$ cat src/rtl/fetch_decode_unit.sv
// fetch_decode_unit: fetches over req/valid and decodes addi/bne into datapath control (RETIRE_COUNT_EN adds retire_count)
module fetch_decode_unit #(
    parameter int Address_Width = 5,
    parameter int Data_Width = 32,
    parameter int PC_Width = 32,
    parameter logic [PC_Width-1:0] RESET_PC = '0
) (
    input  logic                     clk,
    input  logic                     rst,
    output logic                     imem_req,
    output logic [PC_Width-1:0]      imem_addr,
    input  logic                     imem_valid,
    input  logic [Data_Width-1:0]    imem_rdata,
    input  logic                     eq,
    output logic [Address_Width-1:0] rs1,
    output logic [Address_Width-1:0] rs2,
    output logic [Address_Width-1:0] rd,
    output logic [Data_Width-1:0]    ImmOp,
    output logic                     ALUsrc,
    output logic                     ALU_ctrl,
    output logic                     en,
    output logic                     issue_valid,
    output logic [PC_Width-1:0]      pc,
    output logic                     illegal,
`ifdef RETIRE_COUNT_EN
    output logic [31:0]              retire_count,
`endif
    output logic                     halted
);
    typedef enum logic [1:0] {REQ, ISSUE, HALT} state_t;
    state_t state_q, state_d;
    logic [PC_Width-1:0] pc_q, pc_d;
    logic [Data_Width-1:0] ir_q, ir_d;
    logic illegal_q, illegal_d;
    logic is_addi, is_bne, is_halt;
    logic [Data_Width-1:0] imm_i, imm_b;
    assign is_addi = ir_q[6:0] == 7'b0010011 && ir_q[14:12] == 3'b000;
    assign is_bne = ir_q[6:0] == 7'b1100011 && ir_q[14:12] == 3'b001;
    assign is_halt = ir_q == '0;
    assign imm_i = {{(Data_Width-12){ir_q[31]}}, ir_q[31:20]};
    assign imm_b = {{(Data_Width-13){ir_q[31]}}, ir_q[31], ir_q[7], ir_q[30:25], ir_q[11:8], 1'b0};
    assign rs1 = ir_q[19:15];
    assign rs2 = ir_q[24:20];
    assign rd = ir_q[11:7];
    assign ImmOp = is_bne ? imm_b : imm_i;
    assign ALUsrc = !is_bne;
    assign ALU_ctrl = is_bne;
    // the request drops combinationally so nothing is requested during the reset cycle
    assign imem_req = state_q == REQ && !rst;
    assign imem_addr = pc_q;
    assign issue_valid = state_q == ISSUE;
    assign en = issue_valid && is_addi;
    assign pc = pc_q;
    assign illegal = illegal_q;
    assign halted = state_q == HALT;
    always_comb begin
        state_d = state_q;
        pc_d = pc_q;
        ir_d = ir_q;
        illegal_d = illegal_q;
        case (state_q)
            REQ: begin
                ir_d = imem_valid ? imem_rdata : ir_q;
                state_d = imem_valid ? ISSUE : REQ;
            end
            ISSUE: begin
                state_d = is_halt ? HALT : REQ;
                pc_d = is_halt ? pc_q : (is_bne && !eq) ? pc_q + PC_Width'($signed(ImmOp)) : pc_q + PC_Width'(4);
                illegal_d = illegal_q | !(is_addi || is_bne || is_halt);
            end
            default: state_d = HALT;
        endcase
    end
`ifdef RETIRE_COUNT_EN
    logic [31:0] retire_q, retire_d;
    assign retire_d = retire_q + {31'd0, issue_valid && (is_addi || is_bne)};
    assign retire_count = retire_q;
    always_ff @(posedge clk) begin
        if (rst) retire_q <= '0;
        else retire_q <= retire_d;
    end
`endif
    always_ff @(posedge clk) begin
        if (rst) begin
            state_q <= REQ;
            pc_q <= RESET_PC;
            ir_q <= Data_Width'(32'h0000_0013);
            illegal_q <= 1'b0;
        end else begin
            state_q <= state_d;
            pc_q <= pc_d;
            ir_q <= ir_d;
            illegal_q <= illegal_d;
        end
    end
endmodule

$ cat config.mk
export PLATFORM = asap7
export DESIGN_NAME = fetch_decode_unit
export DESIGN_NICKNAME = d
export VERILOG_FILES = /design/src/rtl/fetch_decode_unit.sv
export SDC_FILE = /design/constraint.sdc
export NUM_CORES = 1
export LEC_CHECK = 0
export BUFFER_PORTS_ARGS = -buffer_cell BUFx4_ASAP7_75t_R
export CAP_MARGIN = 20
export CORE_MARGIN = 2
export CORE_UTILIZATION = 50
export CORNER = TC
export DETAILED_ROUTE_END_ITERATION = 10
export PLACE_DENSITY = 0.75
export SLEW_MARGIN = 15
export SYNTH_ARGS = -nofsm -noshare
export SYNTH_HDL_FRONTEND = slang
export SYNTH_SLANG_ARGS = --single-unit
$ cat constraint.sdc
# times in ps, capacitances in fF
create_clock -name clk -period 870 [get_ports clk]
set_input_delay 87 -clock clk [delete_from_list [all_inputs] [get_ports clk]]
set_output_delay 87 -clock clk [all_outputs]
set_load 1 [all_outputs]
==> results of run 1 <==
-- cell usage after synthesis (all sizes together) --
cell type,instances
AO21,54
AO221,4
AO22,1
DFFHQN,67
OAI21,15
OR2,31
OR3,46
BUF,136
OA221,4
OA211,46
OR4,17
AO32,8
NOR2,34
AOI221,4
OA33,2
AOI21,8
NAND3,2
AOI22,2
INV,75
OA21,40
AND5,14
NAND2,66
AND4,14
XNOR2,41
AND3,37
AOI211,5
AO31,4
OA22,6
OR5,17
OA31,7
NOR3,5
OAI22,4
AND2,32
MAJ,8
XOR2,17
-- worst max-delay path: cells and delay by family, from the launching register on --
family | cells | cell delay [ps]
AO/OA/AOI/OAI | 3 | 58
flip-flops | 1 | 90
AND/OR/NAND/NOR | 6 | 336
XOR/XNOR | 1 | 24
-- routing by layer --
metal  track usage  vias to the layer above
M7               0                        -
M2           0.212                     4368
M1               -                     3061
M3           0.191                      580
M4          0.0445                       77
M6               0                        0
M5          0.0171                        0
-- layout make-up --
cell class,count,share of cell area
flip-flops and latches,67,0.179
well taps,102,0.0272
inverters,75,0.0301
clock buffers,14,0.0154
multi-input cells,595,0.600
repair buffers,158,0.147
clock inverters,2,0.00160
-- logic make-up after synthesis --
group                      count (synthesis)  share of synthesized area
AOI/OAI and AO/OA                        214                      0.261
DFF                                       67                      0.199
and+or+nand+nor                          315                      0.299
xor gates and xnor gates                  58                     0.0951
adders and majority gates                  8                     0.0107
buffers and inverters                    211                      0.135
-- per-stage QoR --
stage | std cells | utilization
final | 1013 | 0.569
after global routing | 1013 | 0.569
after CTS | 1013 | 0.569
after detailed placement | 997 | 0.559
after global placement | 997 | 0.559
after floorplan | 873 | -
-- power by group --
| part | leakage (uW) | total [uW] | switching (uW) | internal [uW] |
|---|---|---|---|---|
| clock network | 0.00234 | 72.9 | 36.5 | 36.4 |
| registers | 0.0150 | 107 | 10.7 | 96.8 |
| logic | 0.0912 | 87.5 | 39.0 | 48.4 |
| total | 0.109 | 268 | 86.2 | 182 |
-- sequential cells by signal (all words and copies together), names as in the netlist --
register / cells
ir_q: 32
imem_addr: 32
state_q: 2
illegal: 1
-- worst max-delay path by stage --
stage                             from       endpoint  slack, ps  cells after the start
final                     imem_addr[4]  imem_addr[31]        349                     10
after global placement    imem_addr[4]  imem_addr[31]        356                     10
after detailed placement  imem_addr[4]  imem_addr[31]        353                     10
after global routing      imem_addr[4]  imem_addr[31]        338                     10
after CTS                 imem_addr[4]  imem_addr[31]        354                     10
after floorplan           imem_addr[5]  imem_addr[31]        405                     11
==> run_results.csv, run 1 <==
group,metric,value,unit
cts,cts_buffers,9,
cts,ctsHoldBuffers,0,
logic_synthesis,synth_warnings,1,
worst_setup_path,cp_cell_sequence,"OR4x1 > OR5x1 > OR5x1 > OR4x1 > OR3x1 > OR3x1 > XNOR2x1 > OAI21x1 > AO21x1 > OA211x2",
cts,root_buffer,"BUFx4",
routing,wl_m3,1250,microns
cts,clk_latency,65,ps
timing,drv_slew,0,
timing,slew_headroom,0.356,
global_route,grt_max_degree,66,
routing,wire_per_inst,2.60,microns
global_route,overflow,0,
worst_setup_path,cp_data_arrival_time,574,ps
global_route,grt_pass1_wl,3990,microns
worst_hold_path,hold_path.class,"reg -> reg",
placement,io_buffers,153,
layout,seq_area,19.6,sq um
cts,cts_tree,"built",
worst_setup_path,r2r_slack,349,ps
timing,whs,54.2,ps
logic_synthesis,ys_top_cells_by_area,"DFFHQNx1 20%, BUFx2 10%, XNOR2x2 6.2%, NAND2x1 5.9%, OA211x2 5.5%",
power_and_ir_drop,peakVddDrop,0.954,mV
routing,topRoutingLayerUsed,"M5",
timing,fmax,1920,MHz
layout,final_common_cell,"BUFx4",
routing,viasPerCell,7.98,
die,core,192,sq um
routing,drtAntennaViolNets,0,
worst_hold_path,hold_end,"illegal",
placement,gp_congestion,0.587,
die,core.rowCount,51,
worst_setup_path,crit_type,"reg -> reg",
die,initial_core_util,0.512,
die,die_y,18.0,microns
cts,cts_setup_buffers,0,
routing,m4_length,353,microns
timing,period_needed,521,ps
placement,dpl_cell_area,107,sq um
layout,n_fill_cell,1077,
logic_synthesis,netlist_area,98.3,sq um
layout,syn2layout_area_growth,11.1,%
worst_hold_path,hold_depth,1,
cts,cts.repair.resized,0,
layout,finalInstanceArea,109,sq um
worst_setup_path,r2r-end,"imem_addr[31]",
worst_setup_path,reg2reg_from,"imem_addr[4]",
timing,setup_tns,0,ps
timing,rsz0062_at_grt,"false",
die,die_width,18.0,microns
worst_setup_path,startpoint_type,"flop",
timing,hold_viol_final,0,
logic_synthesis,synth_cell_types,37,
logic_synthesis,yosys.area.top_type,"DFFHQNx1",
global_route,grt_pass1_vias,7251,
layout,drive_above_1_share,0.450,
power_and_ir_drop,power.total,268,uW
worst_setup_path,worst-path-max-fanout,13,
timing,skew,4.13,ps
timing,layout_setup_ws,349,ps
cts,cts_sinks,67,
worst_setup_path,crit_slowest_cell,"DFFHQNx1",
worst_setup_path,worstPathRequired,923,ps
job,drv_cap,0,
layout,insertedDiodeCount,0,
status,outcome,"finished, final reports clean",
worst_hold_path,hp-start,"illegal",
routing,initialDrtViolationCount,249,
die,design.die.area,325,sq um
routing,vias,8086,
timing,setup_violations,0,
logic_synthesis,ys_seq_area_frac,0.199,
routing,wl_m2,963,microns
global_route,track_usage,0.0955,
worst_setup_path,reg2reg_depth,10,
power_and_ir_drop,p_leak,0.109,uW
logic_synthesis,synth.avg_cell_area,0.113,sq um
cts,htree_levels,3,
logic_synthesis,netlist_instances,873,
routing,wl,2630,microns
logic_synthesis,ys_ff_latch,67,
worst_setup_path,worstSetupEndpointType,"flop",
power_and_ir_drop,power_density,2450,nW/um^2
timing,fin_crit_sh,0.598,
worst_setup_path,slowest_delay,90,ps
cts,cts_buffer_depth,2,
layout,multi_input_area,65.4,sq um
placement,place_hpwl,1980,microns
placement,post-place-ws,353,ps
cts,clk_pin_slew,24,ps
layout,fin_nets,942,
timing,tightest_slew,206,ps
layout,final_cell_mix,"162 x BUFx4, 75 x INVx1, 66 x NAND2x1, 66 x DFFHQNx1, 54 x AO21x1",
logic_synthesis,yosysTopAreaCellShare,0.199,
logic_synthesis,syn_nets,909,
die,io_pins,154,
routing,first_pass_iters,4,
routing,drc_errors,0,
(Power assumes the default switching activity.)
==> run 2: changes to the inputs <==
--- a/config.mk
+++ b/config.mk
@@ -11,7 +11,7 @@
 export CORE_UTILIZATION = 50
 export CORNER = TC
 export DETAILED_ROUTE_END_ITERATION = 10
-export PLACE_DENSITY = 0.75
+export PLACE_DENSITY = 0.77
 export SLEW_MARGIN = 15
 export SYNTH_ARGS = -nofsm -noshare
 export SYNTH_HDL_FRONTEND = slang
==> constraint.sdc (replaced) <==
# times in ps, capacitances in fF
create_clock -name clk -period 474 [get_ports clk]
set_input_delay 47.4 -clock clk [delete_from_list [all_inputs] [get_ports clk]]
set_output_delay 47.4 -clock clk [all_outputs]
set_load 1 [all_outputs]
==> run_results.csv, run 2 (synthesized netlist as in run 1, its figures left out) <==
group,metric,value,unit
worst_hold_path,hp-start,"imem_rdata[18]",
die,die_y,18.0,microns
worst_setup_path,r2r_slack,9,ps
routing,viasPerCell,7.91,
layout,multi_input_area,65.6,sq um
global_route,grt_max_degree,66,
timing,fmax,2150,MHz
routing,initialDrtViolationCount,212,
worst_setup_path,startpoint_type,"flop",
routing,wl,2630,microns
power_and_ir_drop,p_leak,0.116,uW
routing,vias,8308,
timing,layout_setup_ws,9.46,ps
layout,insertedDiodeCount,0,
worst_setup_path,worstSetupEndpointType,"flop",
global_route,overflow,0,
power_and_ir_drop,peakVddDrop,1.75,mV
placement,dpl_cell_area,111,sq um
timing,period_needed,465,ps
cts,clk_pin_slew,27,ps
global_route,track_usage,0.0956,
worst_setup_path,cp_data_arrival_time,525,ps
die,initial_core_util,0.512,
die,core,192,sq um
timing,setup_tns,0,ps
die,die_width,18.0,microns
routing,m4_length,356,microns
die,design.die.area,325,sq um
routing,wire_per_inst,2.50,microns
cts,cts_tree,"built",
layout,seq_area,19.6,sq um
power_and_ir_drop,power_density,4430,nW/um^2
cts,cts_buffers,9,
cts,cts_buffer_depth,2,
worst_hold_path,hold_path.class,"in -> reg",
layout,drive_above_1_share,0.474,
layout,syn2layout_area_growth,15.2,%
worst_setup_path,crit_start,"ir_q[3]",
timing,tightest_slew,210,ps
layout,n_fill_cell,1048,
routing,wl_m3,1270,microns
cts,clk_latency,67,ps
cts,ctsHoldBuffers,0,
job,drv_cap,0,
routing,drc_errors,0,
routing,drtAntennaViolNets,0,
placement,io_buffers,153,
cts,root_buffer,"BUFx4",
timing,whs,16.5,ps
timing,slew_headroom,0.344,
layout,fin_nets,979,
layout,final_cell_mix,"162 x BUFx4, 75 x INVx1, 66 x NAND2x1, 66 x DFFHQNx1, 54 x AO21x1",
worst_hold_path,hold_depth,2,
global_route,grt_pass1_vias,7387,
die,core.rowCount,51,
worst_setup_path,reg2reg_from,"ir_q[3]",
placement,place_hpwl,2070,microns
worst_setup_path,reg2reg_depth,10,
worst_setup_path,worstPathRequired,535,ps
timing,fin_crit_sh,0.980,
timing,setup_violations,0,
worst_setup_path,r2r-end,"imem_addr[19]",
layout,final_common_cell,"BUFx4",
placement,gp_congestion,0.593,
global_route,grt_pass1_wl,4000,microns
layout,fin_util,0.590,
die,io_pins,154,
placement,post-place-ws,11.1,ps
worst_hold_path,hold_end,"ir_q[18]",
worst_setup_path,worst-path-max-fanout,13,
cts,cts_sinks,67,
worst_setup_path,crit_type,"reg -> reg",
routing,first_pass_iters,4,
timing,hold_viol_final,0,
timing,drv_slew,0,
timing,rsz0062_at_grt,"false",
routing,wl_m2,916,microns
layout,finalInstanceArea,113,sq um
cts,cts_setup_buffers,0,
timing,skew,5.00,ps
cts,htree_levels,3,
routing,topRoutingLayerUsed,"M5",
status,outcome,"finished, final reports clean",
[run 2: metrics by stage]
stage          total power (uW)  std cells
3_3_place_gp                370       1034
6_report                    501       1050
3_5_place_dp                370       1034
5_1_grt                     516       1050
2_1_floorplan               329        873
4_1_cts                     501       1050
[run 2: area by class of cell]
cell class                      instances  area share
Sequential cell                        67       0.173
Timing Repair Buffer                  195       0.174
Clock inverter                          5     0.00631
Tap cell                              102      0.0263
Clock buffer                           11      0.0126
Inverter                               75      0.0290
Multi-Input combinational cell        595       0.580
[run 2: worst max-delay path, stage by stage, from the launching register on]
cell,delay (ps)
DFFHQNx1,60
NAND2x1,21
OR3x2,59
OR4x1,47
OA211x2,47
OR5x1,55
AO32x1,45
OAI22x1,22
XNOR2x2,38
AO221x1,27
OA211x2,35
[run 2: per-layer routing]
layer,vias up,global-route usage
M7,-,0
M6,0,0
M5,0,0.0192
M4,93,0.0486
M3,642,0.193
M2,4438,0.204
M1,3135,-
[run 2: repair_timing]
action,CTS,global route
gates resized for setup,0,2
endpoints found under the setup margin,0,3
endpoints found under the hold margin,0,0
[run 2: how the worst max path moves through the flow]
| stage | endpoint | slack, ps | cells after the start |
|---|---|---|---|
| 4_1_cts | imem_addr[19] | 5 | 10 |
| 2_1_floorplan | imem_addr[31] | 9 | 11 |
| 6_report | imem_addr[19] | 9 | 10 |
| 3_3_place_gp | imem_addr[19] | 18 | 10 |
| 3_5_place_dp | imem_addr[19] | 11 | 10 |
| 5_1_grt | imem_addr[19] | 1 | 10 |
[run 2: power by group]
part | switching (uW) | leakage [uW] | total, uW | internal (uW)
Combinational | 80.1 | 0.0984 | 174 | 94.3
Clock | 72.2 | 0.00249 | 136 | 63.6
Sequential | 13.2 | 0.0150 | 191 | 177
Total | 165 | 0.116 | 501 | 335
==> run 3: changes to the inputs <==
--- a/config.mk
+++ b/config.mk
@@ -11,7 +11,7 @@
 export CORE_UTILIZATION = 50
 export CORNER = TC
 export DETAILED_ROUTE_END_ITERATION = 10
-export PLACE_DENSITY = 0.77
+export PLACE_DENSITY = 0.75
 export SLEW_MARGIN = 15
 export SYNTH_ARGS = -nofsm -noshare
 export SYNTH_HDL_FRONTEND = slang
==> constraint.sdc (replaced) <==
# times in ps, capacitances in fF
create_clock -name clk -period 450 [get_ports clk]
set_input_delay 45 -clock clk [delete_from_list [all_inputs] [get_ports clk]]
set_output_delay 45 -clock clk [all_outputs]
set_load 1 [all_outputs]
==> run_results.csv, run 3 (synthesized netlist as in run 1, its figures left out) <==
group,metric,value,unit
timing,fmax,2240,MHz
layout,fin_nets,1007,
worst_setup_path,cp_cell_sequence,"NAND2x1 > OR5x1 > OR4x1 > OA211x2 > OR5x1 > AO32x1 > OAI22x1 > XNOR2x2 > AO221x1 > OA211x2",
cts,root_buffer,"BUFx4",
timing,fin_crit_sh,0.992,
die,core.rowCount,51,
routing,drtAntennaViolNets,0,
layout,final_cell_mix,"162 x BUFx4, 75 x INVx1, 65 x NAND2x1, 65 x DFFHQNx1, 63 x BUFx3",
timing,tightest_slew,176,ps
status,outcome,"finished, final reports clean",
cts,htree_levels,3,
worst_hold_path,hold_path.class,"in -> reg",
global_route,overflow,0,
layout,syn2layout_area_growth,18.2,%
power_and_ir_drop,p_leak,0.121,uW
worst_setup_path,critical_path.top_delay_family,"compound AO/OA/AOI/OAI gates",
worst_setup_path,crit_buf_inv,0,
layout,drive_above_1_share,0.493,
die,design.die.area,325,sq um
job,drv_cap,0,
global_route,grt_pass1_wl,4120,microns
worst_setup_path,worst-path-max-fanout,5,
global_route,grt_max_degree,41,
timing,whs,13.2,ps
power_and_ir_drop,power_density,4800,nW/um^2
timing,skew,5.71,ps
worst_setup_path,slowest_delay,67,ps
routing,viasPerCell,7.94,
cts,clk_latency,67,ps
routing,wl,2750,microns
timing,drv_slew,0,
global_route,grt_pass1_vias,7392,
timing,hold_viol_final,0,
die,io_pins,154,
layout,n_fill_cell,1080,
worst_setup_path,crit_slowest_cell,"DFFHQNx1",
cts,cts_tree,"built",
layout,seq_area,19.6,sq um
die,initial_core_util,0.512,
die,die_width,18.0,microns
routing,wl_m3,1360,microns
routing,vias,8554,
routing,first_pass_iters,4,
placement,io_buffers,153,
timing,rsz0062_at_grt,"true",
cts,clk_pin_slew,28,ps
worst_setup_path,crit_type,"reg -> reg",
power_and_ir_drop,peakVddDrop,2.63,mV
cts,cts_buffers,9,
placement,place_hpwl,2160,microns
global_route,track_usage,0.0987,
cts,cts_buffer_depth,2,
placement,gp_congestion,0.633,
routing,wire_per_inst,2.55,microns
layout,final_common_cell,"BUFx4",
timing,setup_violations,0,
worst_setup_path,cp_data_arrival_time,507,ps
routing,m4_length,389,microns
worst_setup_path,worstPathRequired,510,ps
timing,slew_headroom,0.451,
routing,wl_m2,931,microns
layout,insertedDiodeCount,0,
worst_setup_path,worstSetupEndpointType,"flop",
cts,cts_sinks,67,
routing,drc_errors,0,
die,core,192,sq um
worst_setup_path,startpoint_type,"flop",
routing,initialDrtViolationCount,271,
timing,period_needed,447,ps
timing,setup_tns,0,ps
die,die_y,18.0,microns
layout,multi_input_area,65.8,sq um
## run 3: cell types whose count changed in the layout (fill, tap and decap cells not counted), sizes merged
| cell | delta |
|---|---|
| BUF | +28 |
| INV | -1 |
| OR3 | +1 |
## run 3: metal layers
layer / up-vias / global-route usage / share of wire
M5: 0 / 0.0175 / 0.024
M2: 4574 / 0.212 / 0.34
M6: 0 / 0 / 0
M3: 701 / 0.203 / 0.49
M7: - / 0 / 0
M1: 3190 / - / -
M4: 89 / 0.0455 / 0.14
## run 3: worst paths after layout
check / startpoint / endpoint / slack, ps / cells past startpoint
setup / recovery: ir_q[14] / imem_addr[19] / 3 / 10
hold / removal: imem_rdata[9] / ir_q[9] / 13 / 2
setup reg to reg: ir_q[14] / imem_addr[19] / 3 / 10
hold reg to reg: illegal / illegal / 53 / 1
## run 3: metrics by stage
| stage | std cells | total power, uW | instance area [sq um] | setup WS [ps] | utilization |
|---|---|---|---|---|---|
| finish | 1078 | 558 | 116 | 3.38 | 0.605 |
| global route | 1078 | 572 | 116 | -3.36 | 0.605 |
| CTS | 1072 | 555 | 115 | 2.85 | 0.602 |
| detailed placement | 1056 | 395 | 113 | 3.20 | 0.588 |
| global placement | 1056 | 395 | 113 | 5.44 | 0.588 |
| floorplan | 873 | 347 | 98.3 | -8.38 | - |
## run 3: cell type report
class | count | area share
clock buffer | 12 | 0.0161
clock inverter | 4 | 0.00540
inverter | 75 | 0.0282
multi-input combinational | 596 | 0.566
sequential | 67 | 0.168
tap | 102 | 0.0256
timing repair buffer | 222 | 0.190
## run 3: what timing repair did
action | in CTS | in global routing
cloned | 0 | 1
hold buffers | 0 | 0
gates resized for setup | 2 | 5
pin swaps | 0 | 4
hold endpoints to repair | 0 | 0
endpoints found under the setup margin | 3 | 5
setup buffers | 0 | 5
## run 3: power breakdown
part	internal (uW)	switching, uW
registers	187	13.7
logic	104	87.0
clock network	87.9	78.1
total	379	179
